$ cat src/rtl/fetch_unit.sv
// CHIP-8 instruction fetch stage: reads the bytes at pc and pc+1 through a
// req/ack memory port and returns the big-endian 16-bit opcode.
module fetch_unit #(
    parameter int ADDR_WIDTH  = 12,
    parameter int ACK_TIMEOUT = 16,
    parameter bit WRAP        = 1'b0
) (
    input  logic                  clk,
    input  logic                  rst_n,
    input  logic                  i_fetch_req,
    input  logic [ADDR_WIDTH-1:0] i_pc,
    output logic                  o_busy,
    output logic [15:0]           o_opcode,
    output logic                  o_opcode_valid,
    output logic                  o_fault,
    output logic                  o_mem_read,
    output logic [ADDR_WIDTH-1:0] o_mem_read_addr,
    input  logic [7:0]            i_mem_read_data,
    input  logic                  i_mem_read_ack
);

    localparam int CNT_W = $clog2(ACK_TIMEOUT + 1);

    typedef enum logic [1:0] {IDLE, RD_HI, GAP, RD_LO} state_t;

    state_t                r_state,    w_state_nx;
    logic [ADDR_WIDTH-1:0] r_addr,     w_addr_nx;
    logic [ADDR_WIDTH-1:0] r_rd_addr,  w_rd_addr_nx;
    logic [7:0]            r_hi,       w_hi_nx;
    logic [15:0]           r_opcode,   w_opcode_nx;
    logic                  r_valid,    w_valid_nx;
    logic                  r_fault,    w_fault_nx;
    logic                  r_read,     w_read_nx;
    logic [CNT_W-1:0]      r_cnt,      w_cnt_nx;
    logic                  w_timeout;
    logic                  w_top;

    assign w_timeout = (r_cnt == CNT_W'(ACK_TIMEOUT - 1));
    assign w_top     = &r_addr;

    always_comb begin
        // NOTE: every target gets a default first so no path can infer a latch.
        w_state_nx   = r_state;
        w_addr_nx    = r_addr;
        w_rd_addr_nx = r_rd_addr;
        w_hi_nx      = r_hi;
        w_opcode_nx  = r_opcode;
        w_valid_nx   = 1'b0;
        w_fault_nx   = 1'b0;
        w_read_nx    = r_read;
        w_cnt_nx     = r_cnt + CNT_W'(1);

        case (r_state)
            IDLE: begin
                w_cnt_nx = '0;
                if (i_fetch_req) begin
                    w_addr_nx    = i_pc;
                    w_rd_addr_nx = i_pc;
                    w_read_nx    = 1'b1;
                    w_state_nx   = RD_HI;
                end
            end
            RD_HI: begin
                if (i_mem_read_ack) begin
                    w_hi_nx    = i_mem_read_data;
                    w_read_nx  = 1'b0;
                    w_cnt_nx   = '0;
                    w_state_nx = GAP;
                end else if (w_timeout) begin
                    w_fault_nx = 1'b1;
                    w_read_nx  = 1'b0;
                    w_state_nx = IDLE;
                end
            end
            GAP: begin
                // Wait for the high-byte ack to fall so it is not mistaken for the low-byte ack.
                if (!i_mem_read_ack) begin
                    w_cnt_nx = '0;
                    if (w_top && !WRAP) begin
                        w_fault_nx = 1'b1;
                        w_state_nx = IDLE;
                    end else begin
                        w_read_nx    = 1'b1;
                        w_rd_addr_nx = r_addr + ADDR_WIDTH'(1);
                        w_state_nx   = RD_LO;
                    end
                end else if (w_timeout) begin
                    w_fault_nx = 1'b1;
                    w_state_nx = IDLE;
                end
            end
            RD_LO: begin
                if (i_mem_read_ack) begin
                    w_opcode_nx = {r_hi, i_mem_read_data};
                    w_valid_nx  = 1'b1;
                    w_read_nx   = 1'b0;
                    w_state_nx  = IDLE;
                end else if (w_timeout) begin
                    w_fault_nx = 1'b1;
                    w_read_nx  = 1'b0;
                    w_state_nx = IDLE;
                end
            end
            default: begin
                w_read_nx  = 1'b0;
                w_state_nx = IDLE;
            end
        endcase
    end

    // NOTE: sequential state uses non-blocking assignments so every register samples pre-edge values.
    always_ff @(posedge clk or negedge rst_n) begin
        if (!rst_n) begin
            r_state   <= IDLE;
            r_addr    <= '0;
            r_rd_addr <= '0;
            r_hi      <= '0;
            r_opcode  <= '0;
            r_valid   <= 1'b0;
            r_fault   <= 1'b0;
            r_read    <= 1'b0;
            r_cnt     <= '0;
        end else begin
            r_state   <= w_state_nx;
            r_addr    <= w_addr_nx;
            r_rd_addr <= w_rd_addr_nx;
            r_hi      <= w_hi_nx;
            r_opcode  <= w_opcode_nx;
            r_valid   <= w_valid_nx;
            r_fault   <= w_fault_nx;
            r_read    <= w_read_nx;
            r_cnt     <= w_cnt_nx;
        end
    end

    assign o_busy          = (r_state != IDLE);
    assign o_opcode        = r_opcode;
    assign o_opcode_valid  = r_valid;
    assign o_fault         = r_fault;
    assign o_mem_read      = r_read;
    assign o_mem_read_addr = r_rd_addr;

endmodule

$ cat config.mk
export PLATFORM = asap7
export DESIGN_NAME = fetch_unit
export DESIGN_NICKNAME = d
export VERILOG_FILES = /design/src/rtl/fetch_unit.sv
export SDC_FILE = /design/constraint.sdc
export NUM_CORES = 1
export LEC_CHECK = 0
export CAP_MARGIN = 20
export CORE_MARGIN = 1
export CORE_UTILIZATION = 60
export CORNER = BC
export CTS_CLUSTER_SIZE = 30
export DETAILED_ROUTE_END_ITERATION = 10
export DONT_BUFFER_PORTS = 1
export GPL_ROUTABILITY_DRIVEN = 0
export PLACE_DENSITY_LB_ADDON = 0.05
export SLEW_MARGIN = 20
export SYNTH_ARGS = -nofsm -noshare
export SYNTH_HDL_FRONTEND = slang
export SYNTH_SLANG_ARGS = --single-unit
$ cat constraint.sdc
# times in ps, capacitances in fF
create_clock -name clk -period 290 [get_ports clk]
set_input_delay 29 -clock clk [delete_from_list [all_inputs] [get_ports clk]]
set_output_delay 29 -clock clk [all_outputs]
set_load 3 [all_outputs]
==> metrics.txt, run 1 <==
status completed; Avg Inst Size Synth 0.149 µm²; TritonCTS Sinks 58; placed standard-cell area 45.1 µm²; CP Class register to register; Die X 10.4 µm; Post-Layout Cell Count ~450; Antenna Cells 0; Fin Setup TNS 0 ps; Overflow after GRT 0; Worst Path Max Fanout 22; vias per inst 6.25; CTS Root Cell BUFx2; Clock Tree Buf Depth 2; dpl hpwl roughly 500 µm; Critical Path Source Type register; M2 WL 270 µm; static leakage roughly 0.022 µW; Routed Antenna Nets 0; Final period util 82.5%; VDD IR-drop max 0.00561 V; setup ws final about 51 ps; Power Density between 30000 and 40000 nW/µm²; compound-cell area share of the yosys netlist 17.4%; Netlist Area Pre-Place 42.0 µm²; register area share after synthesis a little over half; setup repair after global routing missed its margin false; worst path arrival time ~270 ps; commonest cells after routing, fill and taps aside DFFASRHQNx1, TIEHIx1, BUFx2; DR pass1 iterations 4; worst r2r path cells 4; Port Buffer Count 0; synthesized flop and latch total 58; R2R Setup Slk 51 ps; min Tclk post-route roughly 240 ps; synthesis-to-finish area growth 18.5%; final setup fails 0; wire length on M4 83 µm; Hold WC Path Type input port to asynchronous set/reset pin; M3 wire len 320 µm; Final Hold Viols 0; Clock Pin Slew Worst Setup and Hold Paths 26 ps; clk_skew 4.22 ps; drt drc 0; num rows 30; setup bufs post-CTS 0; vias in the first global route 2531; drt initial violations 35; vias 2800; Detailed Route WL 713 µm; overall routing resource usage 8.57%; gr busiest metal M2; Worst slew margin 30.4%; Final Core Density approximately three quarters; fill cell count 333; max-cap violation count 0; Clk Latency, worst-skew pair about 47 ps; IO Pins 56; Worst-Margin Slew 223 ps; largest family of logic cells by synthesized area simple AND/OR/NAND/NOR gates; adder-cell share of the synthesized area 0%; XOR/XNOR share of the synthesized area 3.82%; die area 107 µm²; M2 GRT Util 20.0%; CP endpoint kind register; RR Endpoint o_mem_read_addr[10]; fraction of layout cells with a size suffix above 1 30.2%; M4 capacity usage during global routing 3.38%; Starting Density 62.4%; Post-Layout Inst Area 49.8 µm²; wire length per cell 1.59 µm; Max Freq 4180 MHz; Die Span Y 10.4 µm; Yosys warning count 1; cell count after placement 386; worst slack, placed 57.0 ps; first-pass GRT wire length 1190 µm; Synth cell types 33; fin. max-slew vios 0; Req. time, crit path roughly 320 ps; CORE AREA around 67 µm²; H-tree depth 3; R2R Path Start r_addr[0]; largest net degree at the start of global routing 59; M3 usage 15.2%; Syn Inst Count 281; CTS buffer count 9; Nets 407; post-synthesis simple-gate area fraction 19.2%; CTS tree built
==> where the power goes <==
part	total, µW	switching (µW)	internal (µW)
Clock	192	133	59.0
Combinational	684	349	335
Sequential	622	127	495
==> synth_stat cells (all sizes together) <==
cell       count  area [µm²]
AND2          17        1.49
AND3           9       0.787
AO21          34        2.99
AO22           1       0.131
AO221          2       0.306
AO31           1       0.233
AO32           1       0.117
AOI21          3       0.350
AOI22          3       0.437
BUF           14        1.28
DFFASRHQN     58        22.0
INV           39        1.72
NAND2         25        2.19
NAND3          1       0.160
NOR2          19        1.66
NOR3           1       0.160
OA21          18        1.84
OA211          1       0.117
OA31           1       0.219
OAI21          5       0.583
OR2            1      0.0875
OR3           11       0.977
OR4            3       0.306
OR5            2       0.233
TIEHI          1      0.0437
XNOR2          4       0.642
XOR2           6       0.962
==> stage by stage <==
stage / total power, µW / hold slack (ps)
floorplan: 1210 / 12.1
global placement: 1230 / 13.1
detailed placement: 1240 / 13.1
CTS: 1500 / 0.863
global route: 1550 / 1.27
finish: 1500 / 2.14
==> worst max path at each step <==
stage | depth (start not counted) | to | slack [ps] | start
3_5_place_dp | 4 | o_mem_read_addr[10] | 57 | r_addr[0]
2_1_floorplan | 6 | o_mem_read_addr[8] | 92 | r_addr[1]
3_3_place_gp | 4 | o_mem_read_addr[10] | 57 | r_addr[0]
6_report | 4 | o_mem_read_addr[10] | 51 | r_addr[0]
5_1_grt | 4 | o_mem_read_addr[10] | 43 | r_addr[0]
4_1_cts | 4 | o_mem_read_addr[10] | 51 | r_addr[0]
==> flip-flops by register name (all words and copies together) (netlist names) <==
| signal | flops |
|---|---|
| r_hi | 8 |
| r_state | 2 |
| o_fault | 1 |
| o_mem_read_addr | 12 |
| r_addr | 12 |
| o_opcode | 16 |
| r_cnt | 5 |
| o_opcode_valid | 1 |
| o_mem_read | 1 |
==> worst max-delay path: stages, from the launching register on <==
cell	delay, ps
DFFASRHQNx1	64
OR5x1	57
NOR3x1	20
AO31x2	46
AO221x2	35
==> area by class of cell <==
class	instances	area, µm²	area share (%)
Tap cell	60	1.75	3.51
Inverter	39	1.72	3.46
Sequential cell	58	22.0	44.2
Tie cell	58	2.54	5.10
Clock inverter	7	0.642	1.29
Timing Repair Buffer	48	3.53	7.09
Multi-Input combinational cell	169	17.0	34.1
Clock buffer	9	0.656	1.32
==> layer usage <==
layer / vias to the layer above / share of wire (%)
M1: 1055 / -
M7: - / 0
M4: 53 / 12
M5: 2 / 5.3
M6: 2 / 0
M3: 190 / 45
M2: 1498 / 38
==> timing repair <==
| action | CTS | global route |
|---|---|---|
| hold buffers | 45 | 1 |
| resized for setup | 0 | 0 |
| endpoints found under the hold margin | 101 | 1 |
==> cells by family (layout without fill, tap and decap cells) <==
group           Yosys count  in the layout
xor+xnor                 10             10
simple gates             89             89
buf+inv                  53            103
compound gates           70             70
other cells               1             58
flops                    58             58
Power figures use the tool's default switching activity.
==> inputs of run 2 (changes only) <==
- ABC_AREA: unset -> 1
- clock period: 290 -> 240 ps (I/O delays scaled with it)
==> metrics.txt, run 2 <==
most common library cell in the layout ignoring fill and taps BUFx2; CP max stage cell DFFASRHQNx1; Final Hold Viols 0 (unchanged); Seq pwr share 36.6% (-4.9 points); Req. time, crit path 270 ps (-53 ps); Die X 10.6 µm (+2.2%); Worst Hold Depth 4; Worst slew margin 38.3% (+7.9 points); M4 capacity usage during global routing 2.90% (-0.48 points); status completed; switch share 41.6% (+0.94 points); clk_skew 3.87 ps (-0.352 ps); Avg Inst Size Synth 0.139 µm² (-6.8%); Yosys warning count 1 (unchanged); setup bufs post-CTS 0 (unchanged); vias per inst 5.79 (-7.3%); Routed Antenna Nets 0 (unchanged); Clock Tree Buf Depth 2 (unchanged); Clk pwr share 14.7% (+1.9 points); IO Pins 56 (unchanged); delay of the slowest critical-path stage 61 ps (-3 ps); Clock Pin Slew Worst Setup and Hold Paths 24 ps (-2 ps); CP cell instances NOR2x2 > NAND2x2 > NOR2x2 > AOI21x1 > AOI21x1 > BUFx3 > OAI21x1; vias 2884 (+3.0%); fin. max-slew vios 0 (unchanged); die area 112 µm² (+4.4%); overall routing resource usage 8.59% (+0.026 points); CP Class register to register; Max Freq 4570 MHz (+9.5%); CP endpoint kind register; commonest cells after routing, fill and taps aside BUFx2, NOR2x1, DFFASRHQNx1, TIEHIx1, INVx1; Fin Setup TNS 0 ps (unchanged); first-pass GRT wire length 1240 µm (+4.2%); Overflow after GRT 0 (unchanged); CORE AREA 71.4 µm² (+6.0%); min Tclk post-route 219 ps (-20.7 ps); gr busiest metal M3; Internal Power 1140 µW (+28%); Synth top area share 49.6% (-2.7 points); Detailed Route WL 740 µm (+3.8%); TritonCTS Sinks 58 (unchanged); Worst Path Max Fanout 14 (-36%); max-cap violation count 0 (unchanged); dpl hpwl 513 µm (+3.5%); final hold slack 0.976 ps (-1.16 ps); Hold WC Path Type input port to register; top_reg_cell synth DFFASRHQNx1; register area share after synthesis 49.6% (-2.7 points); wire length per cell 1.49 µm (-6.6%); final setup fails 0 (unchanged); Die Span Y 10.6 µm (+2.2%); num rows 31 (+3.3%); Synth cell types 21 (-36%); Final period util 91.1% (+8.6 points); CTS tree built; synthesis-to-finish area growth 20.6%; Antenna Cells 0 (unchanged); CTS buffer count 9 (unchanged); worst path arrival time 249 ps (-24 ps); CTS Root Cell BUFx2; fraction of layout cells with a size suffix above 1 24.1% (-6.1 points); drt drc 0 (unchanged); VDD IR-drop max 0.00786 V (+40%); DR pass1 iterations 4 (unchanged); Nets 455 (+12%); Starting Density 62.1% (-0.29 points); M3 usage 18.8% (+3.6 points); static leakage 0.0233 µW (+5.3%); Power Density 36500 nW/µm² (+21%); Synth top cells by count DFFASRHQNx1, NOR2x1, INVx1, AO21x1, NAND2x1; largest net degree at the start of global routing 59 (unchanged); synthesized flop and latch total 58 (unchanged); Comb pwr share 48.6% (+2.9 points); drt initial violations 71 (+100%); fraction of registers with async set/reset 100% (unchanged); setup repair after global routing missed its margin false; Netlist Area Pre-Place 44.3 µm² (+5.5%); largest cells by area after synthesis DFFASRHQNx1, NOR2x1, AO21x1; M2 GRT Util 16.8% (-3.2 points); vias in the first global route 2884 (+14%); worst r2r path cells 7 (+3); Port Buffer Count 0 (unchanged); largest area contributor in the netlist DFFASRHQNx1; Syn Inst Count 318 (+13%); Critical Path Source Type register; H-tree depth 3 (unchanged); Worst-Margin Slew 197 ps (-25.2 ps); Switch Pwr 811 µW (+33%); max reg flops 16 (unchanged); Clk Latency, worst-skew pair 44 ps (-2 ps)
==> run 2: cell count changes after synthesis, sizes merged, moves of 3 or more <==
cell   before  now
NOR2       19   60
OA21       18    6
AND2       17    9
AO21       34   45
OAI21       5   18
OR4         3    0
AOI21       3    9
INV        39   54
XOR2        6    2
NAND2      25   32
OR3        11    0
AND3        9    6
==> run 2: metal layers <==
layer / share of wire, % / routed length [µm]
M6: 0 / 0
M5: 4.9 / 36
M4: 9.5 / 70
M7: 0 / 0
M3: 52 / 387
M2: 33 / 245
==> run 2: area by class of cell <==
class	instances	area (µm²)
clock buffers	13	1.47
fillers	366	18.0
tie cells	58	2.54
flip-flops and latches	58	22.0
inverters	54	2.39
multi-input cells	192	18.7
clock inverters	3	0.219
well taps	62	1.81
repair buffers	58	4.32
==> run 2: cells by family (layout without fill, tap and decap cells) <==
logic type / count (synthesis) / in the layout / share of synthesized area, %
AOI/OAI and AO/OA: 80 / 80 / 18.0
xor gates and xnor gates: 5 / 5 / 1.81
buffers and inverters: 67 / 128 / 8.06
DFF: 58 / 58 / 49.6
other: 1 / 58 / 0.0987
and+or+nand+nor: 107 / 107 / 22.4
==> run 2: worst paths after layout <==
check                               start            endpoint  slack (ps)
setup / recovery                r_addr[0]  o_mem_read_addr[6]          21
hold / removal             i_mem_read_ack             o_fault           1
setup reg to reg                r_addr[0]  o_mem_read_addr[6]          21
hold reg to reg                  r_cnt[0]            r_cnt[0]          49
max in group asynchronous           rst_n             o_fault         182
min in group asynchronous           rst_n           r_addr[1]          10
==> run 2: worst max-delay path, delay by kind of cell, from the launching register on <==
family                 cells  cell delay, ps
AO/OA/AOI/OAI              3              46
buffers and inverters      1              34
flip-flops                 1              61
AND/OR/NAND/NOR            3              57
==> run 2: power by group through the flow <==
stage / clock network, µW / registers (µW) / logic (µW)
after floorplan: 0 / 711 / 809
after global placement: 0 / 722 / 839
final: 287 / 714 / 948
after global routing: 300 / 724 / 995
after detailed placement: 0 / 724 / 848
after CTS: 288 / 714 / 950
==> run 2: what timing repair did <==
| item | 4_1_cts | 5_1_grt |
|---|---|---|
| hold buffers | 52 | 0 |
| resized for setup | 0 | 0 |
| hold endpoints to repair | 101 | 0 |
==> run 2: stage by stage <==
stage | worst slack [ps] | utilization, % | std cells | instance area (µm²) | power, µW
global route | 14.0 | 74.8 | 498 | 53.5 | 2020
finish | 21.4 | 74.8 | 498 | 53.5 | 1950
global placement | 31.9 | 67.2 | 430 | 48.0 | 1560
CTS | 23.6 | 74.8 | 498 | 53.5 | 1950
detailed placement | 26.8 | 67.2 | 430 | 48.0 | 1570
floorplan | 33.1 | - | 375 | 46.8 | 1520
